--- src/rtl/bbox_msg_pkg.sv ---
`default_nettype none
// ============================================================================
// Module   : bbox_msg_pkg
// Brief    : Shared constants, FSM state encoding and box type for the
//            bounding-box message reader.
// Revision : 1.0 - initial release
// ============================================================================
package bbox_msg_pkg;

    localparam logic [2:0]  c_ADDR_STATUS = 3'd0;
    localparam logic [2:0]  c_ADDR_MSG    = 3'd1;
    localparam logic [2:0]  c_ADDR_ID     = 3'd2;
    localparam logic [2:0]  c_ADDR_BBCOL  = 3'd3;

    localparam logic [31:0] c_RBB_MSG_ID  = 32'h0052_4242;
    localparam int          c_FLUSH_BIT   = 4;

    typedef enum logic [3:0] {
        ST_POLL      = 4'd0,
        ST_POLL_WAIT = 4'd1,
        ST_HDR       = 4'd2,
        ST_HDR_WAIT  = 4'd3,
        ST_W1        = 4'd4,
        ST_W1_WAIT   = 4'd5,
        ST_W2        = 4'd6,
        ST_W2_WAIT   = 4'd7,
        ST_EMIT      = 4'd8,
        ST_IDLE_WAIT = 4'd9,
        ST_FLUSH     = 4'd10
    } state_t;

    typedef struct packed {
        logic [10:0] x_min;
        logic [10:0] y_min;
        logic [10:0] x_max;
        logic [10:0] y_max;
    } bbox_t;

endpackage
`default_nettype wire

--- src/rtl/bbox_msg_reader.sv ---
`default_nettype none
// ============================================================================
// Module   : bbox_msg_reader
// Brief    : Avalon-MM master that polls the image-processor message port,
//            reads 3-word bounding-box messages and streams decoded boxes.
//            Optional macro BBOX_READER_FLUSH_EN: flush the slave FIFO on a
//            header mismatch instead of reading onward.
// Revision : 1.0 - initial release
// ============================================================================
module bbox_msg_reader
    import bbox_msg_pkg::*;
#(
    parameter int          POLL_INTERVAL = 1024,
    parameter int          READ_LATENCY  = 1,
    parameter logic [31:0] MSG_ID        = c_RBB_MSG_ID
) (
    input  logic        clk,
    input  logic        reset,
    output logic        m_chipselect,
    output logic        m_read,
    output logic        m_write,
    output logic [2:0]  m_address,
    output logic [31:0] m_writedata,
    input  logic [31:0] m_readdata,
    output logic        out_valid,
    input  logic        out_ready,
    output logic [10:0] out_x_min,
    output logic [10:0] out_y_min,
    output logic [10:0] out_x_max,
    output logic [10:0] out_y_max,
    output logic [7:0]  sync_err_count
);

    localparam int c_CNT_MAX = (POLL_INTERVAL > READ_LATENCY) ? POLL_INTERVAL : READ_LATENCY;
    localparam int c_CNT_W   = $clog2(c_CNT_MAX + 1);
    localparam logic [c_CNT_W-1:0] c_IDLE_LOAD = c_CNT_W'(POLL_INTERVAL - 1);
    localparam logic [c_CNT_W-1:0] c_LAT_LOAD  = c_CNT_W'(READ_LATENCY - 1);
    localparam logic [c_CNT_W-1:0] c_CNT_ONE   = c_CNT_W'(1);

    state_t               r_state;
    logic [c_CNT_W-1:0]   r_cnt;
    bbox_t                r_box;
    logic                 r_cs;
    logic                 r_read;
    logic [2:0]           r_addr;
    logic                 r_valid;
    logic [7:0]           r_err;
    logic                 w_cnt_done;

    assign w_cnt_done = (r_cnt == '0);

`ifdef BBOX_READER_FLUSH_EN
    logic                 r_write;
    logic [31:0]          r_wdata;
    assign m_write     = r_write;
    assign m_writedata = r_wdata;
`else
    assign m_write     = 1'b0;
    assign m_writedata = '0;
`endif

    assign m_chipselect   = r_cs;
    assign m_read         = r_read;
    assign m_address      = r_addr;
    assign out_valid      = r_valid;
    assign out_x_min      = r_box.x_min;
    assign out_y_min      = r_box.y_min;
    assign out_x_max      = r_box.x_max;
    assign out_y_max      = r_box.y_max;
    assign sync_err_count = r_err;

    // Bus outputs are loaded on entry to each read state, so the pulse lines
    // up with the state itself; every wait state drops the pulse.
    always_ff @(posedge clk) begin
        if (reset) begin
            r_state <= ST_POLL;
            r_cnt   <= '0;
            r_box   <= '0;
            r_cs    <= 1'b0;
            r_read  <= 1'b0;
            r_addr  <= c_ADDR_STATUS;
            r_valid <= 1'b0;
            r_err   <= 8'd0;
`ifdef BBOX_READER_FLUSH_EN
            r_write <= 1'b0;
            r_wdata <= 32'd0;
`endif
        end else begin
            r_cs   <= 1'b0;
            r_read <= 1'b0;
`ifdef BBOX_READER_FLUSH_EN
            r_write <= 1'b0;
`endif
            unique case (r_state)
                ST_POLL: begin
                    if (r_read) begin
                        r_state <= ST_POLL_WAIT;
                        r_cnt   <= c_LAT_LOAD;
                    end else begin
                        // Only reachable straight out of reset: arm the poll.
                        r_cs   <= 1'b1;
                        r_read <= 1'b1;
                        r_addr <= c_ADDR_STATUS;
                    end
                end
                ST_POLL_WAIT: begin
                    if (!w_cnt_done) begin
                        r_cnt <= r_cnt - c_CNT_ONE;
                    end else if (m_readdata[15:8] >= 8'd3) begin
                        r_state <= ST_HDR;
                        r_cs    <= 1'b1;
                        r_read  <= 1'b1;
                        r_addr  <= c_ADDR_MSG;
                    end else begin
                        r_state <= ST_IDLE_WAIT;
                        r_cnt   <= c_IDLE_LOAD;
                    end
                end
                ST_HDR, ST_W1, ST_W2: begin
                    r_state <= state_t'(r_state + 4'd1);
                    r_cnt   <= c_LAT_LOAD;
                end
                ST_HDR_WAIT: begin
                    if (!w_cnt_done) begin
                        r_cnt <= r_cnt - c_CNT_ONE;
                    end else if (m_readdata == MSG_ID) begin
                        r_state <= ST_W1;
                        r_cs    <= 1'b1;
                        r_read  <= 1'b1;
                        r_addr  <= c_ADDR_MSG;
                    end else begin
                        if (r_err != 8'hFF) begin
                            r_err <= r_err + 8'd1;
                        end
`ifdef BBOX_READER_FLUSH_EN
                        r_state <= ST_FLUSH;
                        r_cs    <= 1'b1;
                        r_write <= 1'b1;
                        r_addr  <= c_ADDR_STATUS;
                        r_wdata <= 32'd1 << c_FLUSH_BIT;
`else
                        r_state <= ST_POLL;
                        r_cs    <= 1'b1;
                        r_read  <= 1'b1;
                        r_addr  <= c_ADDR_STATUS;
`endif
                    end
                end
                ST_W1_WAIT: begin
                    if (!w_cnt_done) begin
                        r_cnt <= r_cnt - c_CNT_ONE;
                    end else begin
                        r_box.x_min <= m_readdata[26:16];
                        r_box.y_min <= m_readdata[10:0];
                        r_state     <= ST_W2;
                        r_cs        <= 1'b1;
                        r_read      <= 1'b1;
                        r_addr      <= c_ADDR_MSG;
                    end
                end
                ST_W2_WAIT: begin
                    if (!w_cnt_done) begin
                        r_cnt <= r_cnt - c_CNT_ONE;
                    end else begin
                        r_box.x_max <= m_readdata[26:16];
                        r_box.y_max <= m_readdata[10:0];
                        r_valid     <= 1'b1;
                        r_state     <= ST_EMIT;
                    end
                end
                ST_EMIT: begin
                    if (out_ready) begin
                        r_valid <= 1'b0;
                        r_state <= ST_POLL;
                        r_cs    <= 1'b1;
                        r_read  <= 1'b1;
                        r_addr  <= c_ADDR_STATUS;
                    end
                end
                ST_IDLE_WAIT: begin
                    if (!w_cnt_done) begin
                        r_cnt <= r_cnt - c_CNT_ONE;
                    end else begin
                        r_state <= ST_POLL;
                        r_cs    <= 1'b1;
                        r_read  <= 1'b1;
                        r_addr  <= c_ADDR_STATUS;
                    end
                end
                default: begin
                    r_state <= ST_POLL;
                    r_cs    <= 1'b1;
                    r_read  <= 1'b1;
                    r_addr  <= c_ADDR_STATUS;
                end
            endcase
        end
    end

endmodule
`default_nettype wire

--- config.mk ---
export PLATFORM = ihp-sg13g2
export DESIGN_NAME = bbox_msg_reader
export DESIGN_NICKNAME = d
export VERILOG_FILES = /design/src/rtl/bbox_msg_pkg.sv /design/src/rtl/bbox_msg_reader.sv
export SDC_FILE = /design/constraint.sdc
export NUM_CORES = 1
export LEC_CHECK = 0
export ABC_AREA = 1
export ABC_CLOCK_PERIOD_IN_PS = 3800
export BUFFER_PORTS_ARGS = -buffer_cell sg13g2_buf_2
export CAP_MARGIN = 10
export CORE_AREA = 18 18 129 132
export CTS_CLUSTER_DIAMETER = 150
export CTS_CLUSTER_SIZE = 5
export DETAILED_ROUTE_END_ITERATION = 8
export DIE_AREA = 0 0 147 150
export GPL_TIMING_DRIVEN = 0
export PLACE_DENSITY = 0.95
export SYNTH_ARGS = -nofsm -noshare
export SYNTH_HDL_FRONTEND = slang
export SYNTH_SLANG_ARGS = --single-unit
--- constraint.sdc ---
create_clock -name clk -period 3.8 [get_ports clk]
set_clock_uncertainty 0.2 [all_clocks]
set_input_delay 0.95 -clock clk [delete_from_list [all_inputs] [get_ports clk]]
set_output_delay 0.95 -clock clk [all_outputs]
set_load 0.03 [all_outputs]
; Yosys cells after proc, flatten, opt, wreduce, memory -nomap -nowiden
; Index checks and enable logic that the tools add are counted.
; Widths: inputs -> output; s select.
[word_totals]
ff_bits = 72
in_bits = 35
out_inout_bits = 91
[classes]
add_sub_neg = 3
n_lt_le_gt_ge = 1
eq_ne = 22
muxes = 33
n_bitwise = 2
reduce_logical = 15
[ops]
columns = cell, n
row1 = $mux 11, 4
row2 = $pmux 11 s4, 1
row3 = $eq 32x23->1 const B, 1
row4 = $mux 4, 8
row5 = $pmux 4 s8, 1
row6 = $mux 3, 8
row7 = $pmux 3 s7, 1
row8 = $ne 2x2->1 const B, 10
row9 = $eq 4x3->1 const B, 4
row10 = $logic_not 11->1, 1
row11 = $sub 11x1->11 const B, 1
row12 = $add 8x1->8 const B, 1
row13 = $eq 4x2->1 const B, 2
row14 = $eq 4x4->1 const B, 2
row15 = $ge 8x2->1 const B, 1
row16 = $mux 1, 8
row17 = $ne 8x8->1 const B, 1
row18 = $reduce_and 4->1, 2
row19 = $reduce_and 8->1, 1
row20 = $reduce_or 4->1, 2
row21 = $reduce_and 7->1, 1
row22 = $reduce_or 3->1, 2
row23 = $pmux 1 s5, 1
row24 = $add 4x1->4 const B, 1
row25 = other kinds (9), 11

; Logic depth before layout (Yosys ltp)
; Gate-level depths: netlist of the first run.
[logic_depth]
word_depth = 4
mapped_depth = 12
ltp_nobuf = 12

; Worst setup path before layout of the first run
; No wires, ideal clock.
[synth_path]
path_type = input to register
startpoint = input port m_readdata[13]
endpoint = register r_cnt[5]
setup_time_ps = 126
arrival_time_ps = 1633
required_ps = 3474
setup_slack_ps = 1840
stages = 10
n_path_buf = 0
path_cell_list = nor2_1 nand2_1 inv_1 nand3_1 a21o_1 nand2_2 nand2_2 inv_2 nand2_1 a21oi_1
[synth_between]
elab_chain_len = 3
[synth_rtl]
columns = item, line
row1 = from (decl), bbox_msg_reader.sv:24  ; input logic [31:0] m_readdata,
row2 = $ge 8x2->1, bbox_msg_reader.sv:109  ; end else if (m_readdata[15:8] >= 8'd3) begin
row3 = $ne 3x3->1 (no source line), n/a
row4 = $reduce_and 4->1 (no source line), n/a
row5 = to (signal assigned), bbox_msg_reader.sv:108  ; r_cnt <= r_cnt - c_CNT_ONE;
row6 = to (signal assigned), bbox_msg_reader.sv:116  ; r_cnt <= c_IDLE_LOAD;
row7 = to (signal assigned), bbox_msg_reader.sv:121  ; r_cnt <= c_LAT_LOAD;
row8 = to (decl), bbox_msg_reader.sv:41  ; logic [c_CNT_W-1:0] r_cnt;
; No other way between the ends.
; A chain may end at the register's enable or synchronous reset.

; Final worst setup path of the first run
[layout_path]
startpoint = register r_cnt[1]
endpoint = register r_box, in the netlist out_y_max[1]
[layout_between]
elab_chain_len = 2
[layout_rtl]
columns = item, line
row1 = from (signal assigned), bbox_msg_reader.sv:98  ; r_cnt <= c_LAT_LOAD;
row2 = from (signal assigned), bbox_msg_reader.sv:108
row3 = from (signal assigned), bbox_msg_reader.sv:116
row4 = $logic_not 11->1, bbox_msg_reader.sv:50  ; assign w_cnt_done = (r_cnt == '0);
row5 = $reduce_and 2->1 (no source line), n/a
row6 = to (decl), bbox_msg_reader.sv:42  ; bbox_t r_box;
; No other way between the ends.

==> qor.log, run 1 <==
INFO  yosys          yosysWarningCount=1
INFO  timing         finalSetupTns=0ns
INFO  yosys          synth.distinct_cells=26
INFO  grt            grt_util_all_layers=11.5%
INFO  critical_path  required=3.81ns
INFO  yosys          synth_top_area_share=50.5%
INFO  layout         sequential_cell_area=0.00343sqmm
INFO  layout         post_route_cells_drive_above_1_share=18.8%
INFO  outcome        violations=max-fanout violations
INFO  timing         number_of_max_fanout_violations_in_the_final_report=1
INFO  detailed_routing drt.antenna.violating_nets=0
INFO  timing         maxClockFrequency=413MHz
INFO  yosys          postSynthCellCount=465
INFO  critical_path  slowest_stage=sg13g2_nand4_1
INFO  cts            clock_sink_count=70
INFO  pwr            ir_worst_vdd=6230uV
INFO  critical_path  worst_r2r_path_depth=12
INFO  yosys          synth_top_cell_by_area=sg13g2_dfrbpq_1
INFO  timing         relSlewSlack=87.2%
INFO  critical_path  critical_path.startpoint=r_cnt[1]
INFO  timing         final_max_slew_viol_count=0
INFO  placement      gp_congestion=0.531
INFO  detailed_routing route.layer.metal2.wl=9.58mm
INFO  critical_path  cp_num_buf_inv=4
INFO  grt            grt_max_degree=17
INFO  layout         postLayoutCoreUtil=73.8%
INFO  pwr            leakage=265nW
INFO  grt            first_global_vias=3754
INFO  floorplanning  num_io_pins=126
INFO  layout         synthesis_to_finish_area_growth=31.5%
INFO  floorplanning  floorplan.core_area=0.0121sqmm
INFO  critical_path  timing.critical_path.from_type=register
INFO  critical_path  max_fanout_on_critical_path=8
INFO  critical_path  worst_r2r_startpoint=r_cnt[1]
INFO  critical_path  cpPeakStageDelay=0.23ns
INFO  detailed_routing number_of_remaining_drc_errors=0
INFO  cts            numCtsBuffers=17
INFO  yosys          yosys-top-cells-area=sg13g2_dfrbpq_1, sg13g2_a21oi_1, sg13g2_o21ai_1, sg13g2_inv_1, sg13g2_nand2_1
INFO  detailed_routing drt-vias-per-instance=5.75
INFO  floorplanning  rows=29
INFO  yosys          synth_cell_area=0.00679sqmm
INFO  cts            clock_transition_at_the_registers_of_the_reported_paths=0.04ns
INFO  timing         report.final.hold_viol_count=0
INFO  cts            cts_tree=done
INFO  yosys          synthesis.area_per_instance=14.6squm
INFO  cts            worst_skew_pair.late_latency=0.34ns
INFO  floorplanning  initial_utilization=56.1%
INFO  yosys          synth-seq-cells=70
INFO  floorplanning  floorplan.die.width=147um
INFO  layout         multi_input_comb_area=0.00227sqmm
INFO  placement      placed_area=0.00849sqmm
INFO  critical_path  worst-path-stages=12
INFO  placement      post-dp-hpwl=13.4mm
INFO  detailed_routing finalWirelength=18.5mm
INFO  critical_path  worstSetupEndpoint=out_y_max[1]
INFO  layout         diodes=0
INFO  cts            clockRootBuffer=sg13g2_buf_4
INFO  critical_path  worst_setup_path_end_kind=register
INFO  critical_path  regToRegSetupSlack=1.38ns
INFO  detailed_routing route.vias.total=4041
INFO  detailed_routing avgRoutedWirePerCell=26.3um
INFO  grt            grt_first_pass_wirelength=27.6mm
INFO  detailed_routing metal4_length=1.84mm
INFO  critical_path  worstReg2RegEnd=out_y_max[1]
INFO  pwr            cellPowerDensity=289mW/mm^2
INFO  cts            cts_hold_repair.buffers=0
INFO  timing         post-route-min-period=2.42ns
INFO  cts            cts_buffer_depth=2
INFO  critical_path  critPathTopFamily=simple AND/OR/NAND/NOR gates
INFO  grt            grt_overflow=0
INFO  layout         final_area=0.00893sqmm
INFO  timing         fin_crit_sh=63.7%
INFO  layout         fillerInstances=500
INFO  floorplanning  number_of_tap_cells_inserted=0
INFO  yosys          post_synthesis_sequential_area_ratio=50.5%
INFO  layout         final_nets=730
INFO  min_path       classification_of_the_worst_slack_hold_path=reg -> reg
INFO  placement      numPortBuffers=89
INFO  min_path       hold_start=out_x_max[9]
INFO  grt            grt_antenna_before_repair=0
INFO  floorplanning  die_h=150um
INFO  floorplanning  design.die.area=0.0221sqmm
INFO  cts            post_cts_resize_count=0
INFO  outcome        run_status=complete, but fails checks
INFO  cts            h-tree-depth=4
INFO  flow_run       cap_violations=0
INFO  critical_path  cp_cell_sequence=nor2_2 > nand4_1 > nor4_2 > nand3_1 > nor2_2 > nand2_2 > buf_8 > buf_1 > buf_16 > buf_1 > o21ai_1 > a21oi_1
INFO  detailed_routing metal3_length=7.03mm
INFO  detailed_routing drt_pass_1_iters=5
INFO  detailed_routing drt-initial-drc-count=466
INFO  cts            post-cts-setup-buffer-count=0
INFO  timing         rsz0062_at_grt=no
INFO  timing         finalSetupViolations=0
INFO  critical_path  worstPathArrival=2.43ns
INFO  critical_path  critPathKind=reg -> reg
INFO  timing         slew_at_the_pin_closest_to_its_max_slew_limit=0.322ns
placed cells by master (no fill, tap or decap):
cell type	netlist	final
sg13g2_inv_1	79	89
sg13g2_buf_2	0	89
sg13g2_a21oi_1	73	73
sg13g2_dfrbpq_1	70	70
sg13g2_tiehi	1	70
sg13g2_buf_1	43	62
sg13g2_o21ai_1	50	50
sg13g2_nand2_1	50	50
sg13g2_tielo	1	35
sg13g2_nor2_1	27	27
sg13g2_buf_8	3	19
sg13g2_nand3_1	12	12
sg13g2_nor2b_1	9	9
sg13g2_nor3_1	8	8
sg13g2_nor4_1	8	8
sg13g2_buf_4	5	6
sg13g2_nand2_2	5	5
sg13g2_nor2_2	4	4
sg13g2_nand4_1	4	4
sg13g2_buf_16	4	4
sg13g2_a21oi_2	2	2
sg13g2_inv_2	2	2
sg13g2_nor4_2	1	1
sg13g2_nand2b_1	1	1
sg13g2_a21o_1	1	1
sg13g2_a221oi_1	1	1
sg13g2_xnor2_1	1	1
routing by layer:
metal | vias to the layer above | track usage (%) | share of wire, %
Metal5 | - | 0 | 0.28
Metal4 | 10 | 1.20 | 9.9
Metal3 | 301 | 15.1 | 38
Metal2 | 1851 | 32.4 | 52
Metal1 | 1879 | - | -
registers in the layout, summed over array words and instances (netlist names):
register,count
out_x_min,11
sync_err_count,8
r_cnt,11
out_y_min,11
out_y_max,11
out_x_max,11
out_valid,1
m_read,1
r_state,4
m_address,1
tightest hold or removal path, stage by stage, from the launching register on:
cell and delay [ns]:
sg13g2_dfrbpq_1 0.18, sg13g2_inv_1 0.03, sg13g2_a21oi_1 0.05
report_power, final:
group	internal [mW]	total (mW)	switching, mW
combinational	0.282	0.813	0.531
sequential	1.16	1.22	0.0614
clock	0.325	0.548	0.222
total	1.77	2.58	0.815
cell usage after synthesis, drive strengths merged:
master,instances
a21o,1
a21oi,75
a221oi,1
buf,55
dfrbpq,70
inv,81
nand2,55
nand2b,1
nand3,12
nand4,4
nor2,31
nor2b,9
nor3,8
nor4,9
o21ai,50
tiehi,1
tielo,1
xnor2,1
layout make-up:
type	count	area share, %
multi-input combinational	257	25.4
inverter	81	4.98
clock buffer	17	4.39
clock inverter	10	0.609
buffer	55	7.13
sequential	70	38.4
tie	105	8.53
timing repair buffer	108	10.6
cells by family after synthesis:
group                  Yosys count  synth area share (%)
other                            2                 0.214
flip-flops                      70                  50.5
XOR/XNOR                         1                 0.214
buffers and inverters          136                  15.9
AND/OR/NAND/NOR                129                  15.9
AO/OA/AOI/OAI                  127                  17.3
per-stage QoR:
| step | hold slack, ns | total power, mW | cells | setup WS [ns] |
|---|---|---|---|---|
| 6_report | 0.0935 | 2.58 | 703 | 1.38 |
| 5_1_grt | 0.107 | 2.70 | 703 | 1.24 |
| 4_1_cts | 0.0905 | 2.56 | 703 | 1.41 |
| 3_5_place_dp | 0.0776 | 2.00 | 676 | 1.42 |
| 3_3_place_gp | 0.0738 | 1.93 | 657 | 1.56 |
| 2_1_floorplan | 0.0919 | 1.79 | 568 | 1.84 |
worst min path at each step:
stage | endpoint | slack, ns | cells after the start
global placement | out_x_min[0] | 0.07 | 2
global route | out_y_max[4] | 0.11 | 2
detailed placement | out_x_min[8] | 0.08 | 2
CTS | out_x_max[9] | 0.09 | 2
finish | out_x_max[9] | 0.09 | 2
floorplan | r_cnt[2] | 0.09 | 2
(Power assumes the default switching activity.)
==> run 2: changes to the inputs <==
ABC_CLOCK_PERIOD_IN_PS = 2100   (was 3800)
CORE_AREA = 18 18 138 141   (was 18 18 129 132)
DIE_AREA = 0 0 156 159   (was 0 0 147 150)
PLACE_DENSITY = 0.89   (was 0.95)
clock period = 2.1 ns   (was 3.8 ns; I/O delays follow)
==> qor.log, run 2 (synthesis gave the netlist of run 1 again) <==
INFO  placement      numPortBuffers=89 [unchanged]
INFO  cts            numCtsBuffers=17 [unchanged]
INFO  floorplanning  die_h=159um [was 150 um]
INFO  timing         maxClockFrequency=508MHz [was 413 MHz]
INFO  cts            clock_transition_at_the_registers_of_the_reported_paths=0.04ns [about the same]
INFO  flow_run       cap_violations=0 [unchanged]
INFO  layout         final_nets=737 [was 730]
INFO  floorplanning  num_io_pins=126 [unchanged]
INFO  outcome        run_status=complete, but fails checks [unchanged]
INFO  pwr            power=4.72mW [was 2.58 mW]
INFO  floorplanning  floorplan.core_area=0.0145sqmm [was 0.0121 sq mm]
INFO  detailed_routing finalWirelength=15.8mm [was 18.5 mm]
INFO  min_path       classification_of_the_worst_slack_hold_path=reg -> reg [unchanged]
INFO  placement      post-dp-hpwl=13.0mm [was 13.4 mm]
INFO  critical_path  max_fanout_on_critical_path=8 [unchanged]
INFO  cts            cts_buffer_depth=2 [unchanged]
INFO  critical_path  worstPathArrival=1.98ns [was 2.43 ns]
INFO  critical_path  slowest_stage=sg13g2_nand4_1 [unchanged]
INFO  floorplanning  floorplan.die.width=156um [was 147 um]
INFO  placement      gp_congestion=0.518 [was 0.531]
INFO  timing         final_max_slew_viol_count=0 [unchanged]
INFO  detailed_routing drt_pass_1_iters=4 [was 5]
INFO  timing         number_of_max_fanout_violations_in_the_final_report=1 [unchanged]
INFO  floorplanning  number_of_tap_cells_inserted=0 [unchanged]
INFO  floorplanning  initial_utilization=47.0% [was 56.1%]
INFO  detailed_routing drt-initial-drc-count=364 [was 466]
INFO  outcome        violations=max-fanout violations [unchanged]
INFO  layout         post_route_cells_drive_above_1_share=19.0% [was 18.8%]
INFO  cts            clockRootBuffer=sg13g2_buf_4 [unchanged]
INFO  layout         synthesis_to_finish_area_growth=32.3% [was 31.5%]
INFO  detailed_routing route.vias.total=3706 [was 4041]
INFO  detailed_routing avgRoutedWirePerCell=22.2um [was 26.3 um]
INFO  detailed_routing drt-vias-per-instance=5.22 [was 5.75]
INFO  grt            grt_util_all_layers=8.66% [was 11.5%]
INFO  timing         slew_at_the_pin_closest_to_its_max_slew_limit=0.272ns [was 0.322 ns]
INFO  timing         report.final.hold_viol_count=0 [unchanged]
INFO  pwr            cellPowerDensity=525mW/mm^2 [was 289 mW/mm^2]
INFO  layout         layout.cells.most_common_list=sg13g2_buf_2, sg13g2_inv_1, sg13g2_a21oi_1, sg13g2_dfrbpq_1, sg13g2_tiehi [was sg13g2_inv_1, sg13g2_buf_2, sg13g2_a21oi_1, sg13g2_dfrbpq_1, sg13g2_tiehi]
INFO  critical_path  critPathKind=reg -> reg [unchanged]
INFO  detailed_routing metal4_length=1.03mm [was 1.84 mm]
INFO  grt            grt_max_degree=17 [unchanged]
INFO  grt            first_global_vias=3565 [was 3754]
INFO  critical_path  worst_setup_path_end_kind=register [unchanged]
INFO  grt            grt_antenna_before_repair=0 [unchanged]
INFO  cts            cts_hold_repair.buffers=0 [unchanged]
INFO  critical_path  timing.critical_path.from_type=register [unchanged]
INFO  pwr            ir_worst_vdd=6250uV [was 6230 uV]
INFO  detailed_routing route.layer.metal2.wl=8.38mm [was 9.58 mm]
INFO  critical_path  cp_cell_sequence=nor2_2 > nand4_1 > nor4_2 > nand3_1 > nor2_2 > buf_1 > nand2_2 > buf_8 > buf_16 > buf_1 > o21ai_1 > a21oi_1 [was nor2_2 > nand4_1 > nor4_2 > nand3_1 > nor2_2 > nand2_2 > buf_8 > buf_1 > buf_16 > buf_1 > o21ai_1 > a21oi_1]
INFO  layout         layout.cells.most_common=sg13g2_buf_2
INFO  floorplanning  design.die.area=0.0248sqmm [was 0.0221 sq mm]
INFO  timing         post-route-min-period=1.97ns [was 2.42 ns]
INFO  critical_path  cpPeakStageDelay=0.21ns [was 0.23 ns]
INFO  pwr            leakage=400nW [was 265 nW]
INFO  placement      placed_area=0.00849sqmm [unchanged]
INFO  layout         final_area=0.00899sqmm [was 0.00893 sq mm]
INFO  floorplanning  rows=32 [was 29]
INFO  cts            h-tree-depth=4 [unchanged]
INFO  detailed_routing number_of_remaining_drc_errors=0 [unchanged]
INFO  cts            worst_skew_pair.late_latency=0.33ns [was 0.34 ns]
INFO  cts            clock_sink_count=70 [unchanged]
INFO  grt            grt_first_pass_wirelength=24.6mm [was 27.6 mm]
INFO  layout         diodes=0 [unchanged]
INFO  cts            cts_tree=done [unchanged]
INFO  grt            grt_overflow=0 [unchanged]
INFO  critical_path  required=2.11ns [was 3.81 ns]
INFO  timing         finalHoldWorstSlack=0.0870ns [was 0.0935 ns]
INFO  timing         finalSetupViolations=0 [unchanged]
INFO  detailed_routing drt.antenna.violating_nets=0 [unchanged]
INFO  timing         fin_crit_sh=93.8% [was 63.7%]
INFO  timing         relSlewSlack=89.1% [was 87.2%]
INFO  detailed_routing metal3_length=6.34mm [was 7.03 mm]
[run 2: report_power, final]
group / switching [mW] / internal, mW
Clock: 0.382 / 0.587
Sequential: 0.103 / 2.10
Combinational: 0.959 / 0.591
[run 2: routing by layer]
layer | part of all wire [%] | up-vias | global-route usage, %
Metal1 | - | 1890 | -
Metal5 | 0.14 | - | 0
Metal4 | 6.5 | 2 | 0.432
Metal2 | 53 | 1648 | 23.0
Metal3 | 40 | 166 | 12.4
[run 2: worst max-delay path: cells and delay by family, from the launching register on]
| kind | cells | cell delay [ns] |
|---|---|---|
| buffers and inverters | 4 | 0.45 |
| DFF | 1 | 0.20 |
| AOI/OAI and AO/OA | 2 | 0.21 |
| and+or+nand+nor | 6 | 0.80 |
[run 2: final cells by class]
class,count,area [sq um]
inverter,81,445
tie,105,762
timing repair buffer,115,1000
fill,734,5470
clock inverter,10,54.4
multi-input combinational,257,2270
sequential,70,3430
buffer,55,637
clock buffer,17,392
[run 2: final timing paths]
| kind | slack (ns) | endpoint | start | cells after the start |
|---|---|---|---|---|
| worst min-delay path | 0.09 | out_x_max[6] | out_x_max[6] | 2 |
| worst max-delay path | 0.13 | out_x_min[1] | r_cnt[1] | 12 |
| worst max register to register | 0.13 | out_x_min[1] | r_cnt[1] | 12 |
| worst min register to register | 0.09 | out_x_max[6] | out_x_max[6] | 2 |
[run 2: per-stage QoR]
step	instances	utilization, %	worst slack (ns)	setup TNS (ns)
6_report	710	62.2	0.131	0
5_1_grt	710	62.2	-0.0147	-0.0203
4_1_cts	706	61.9	0.0437	0
3_5_place_dp	676	58.7	-0.229	-3.62
3_3_place_gp	657	57.7	0.273	0
2_1_floorplan	568	-	0.496	0
[run 2: repair_timing]
action	4_1_cts	5_1_grt
cloned	0	0
setup buffers	3	4
endpoints found under the hold margin	0	0
gates resized for setup	1	2
pin swaps	2	4
endpoints found under the setup margin	19	19
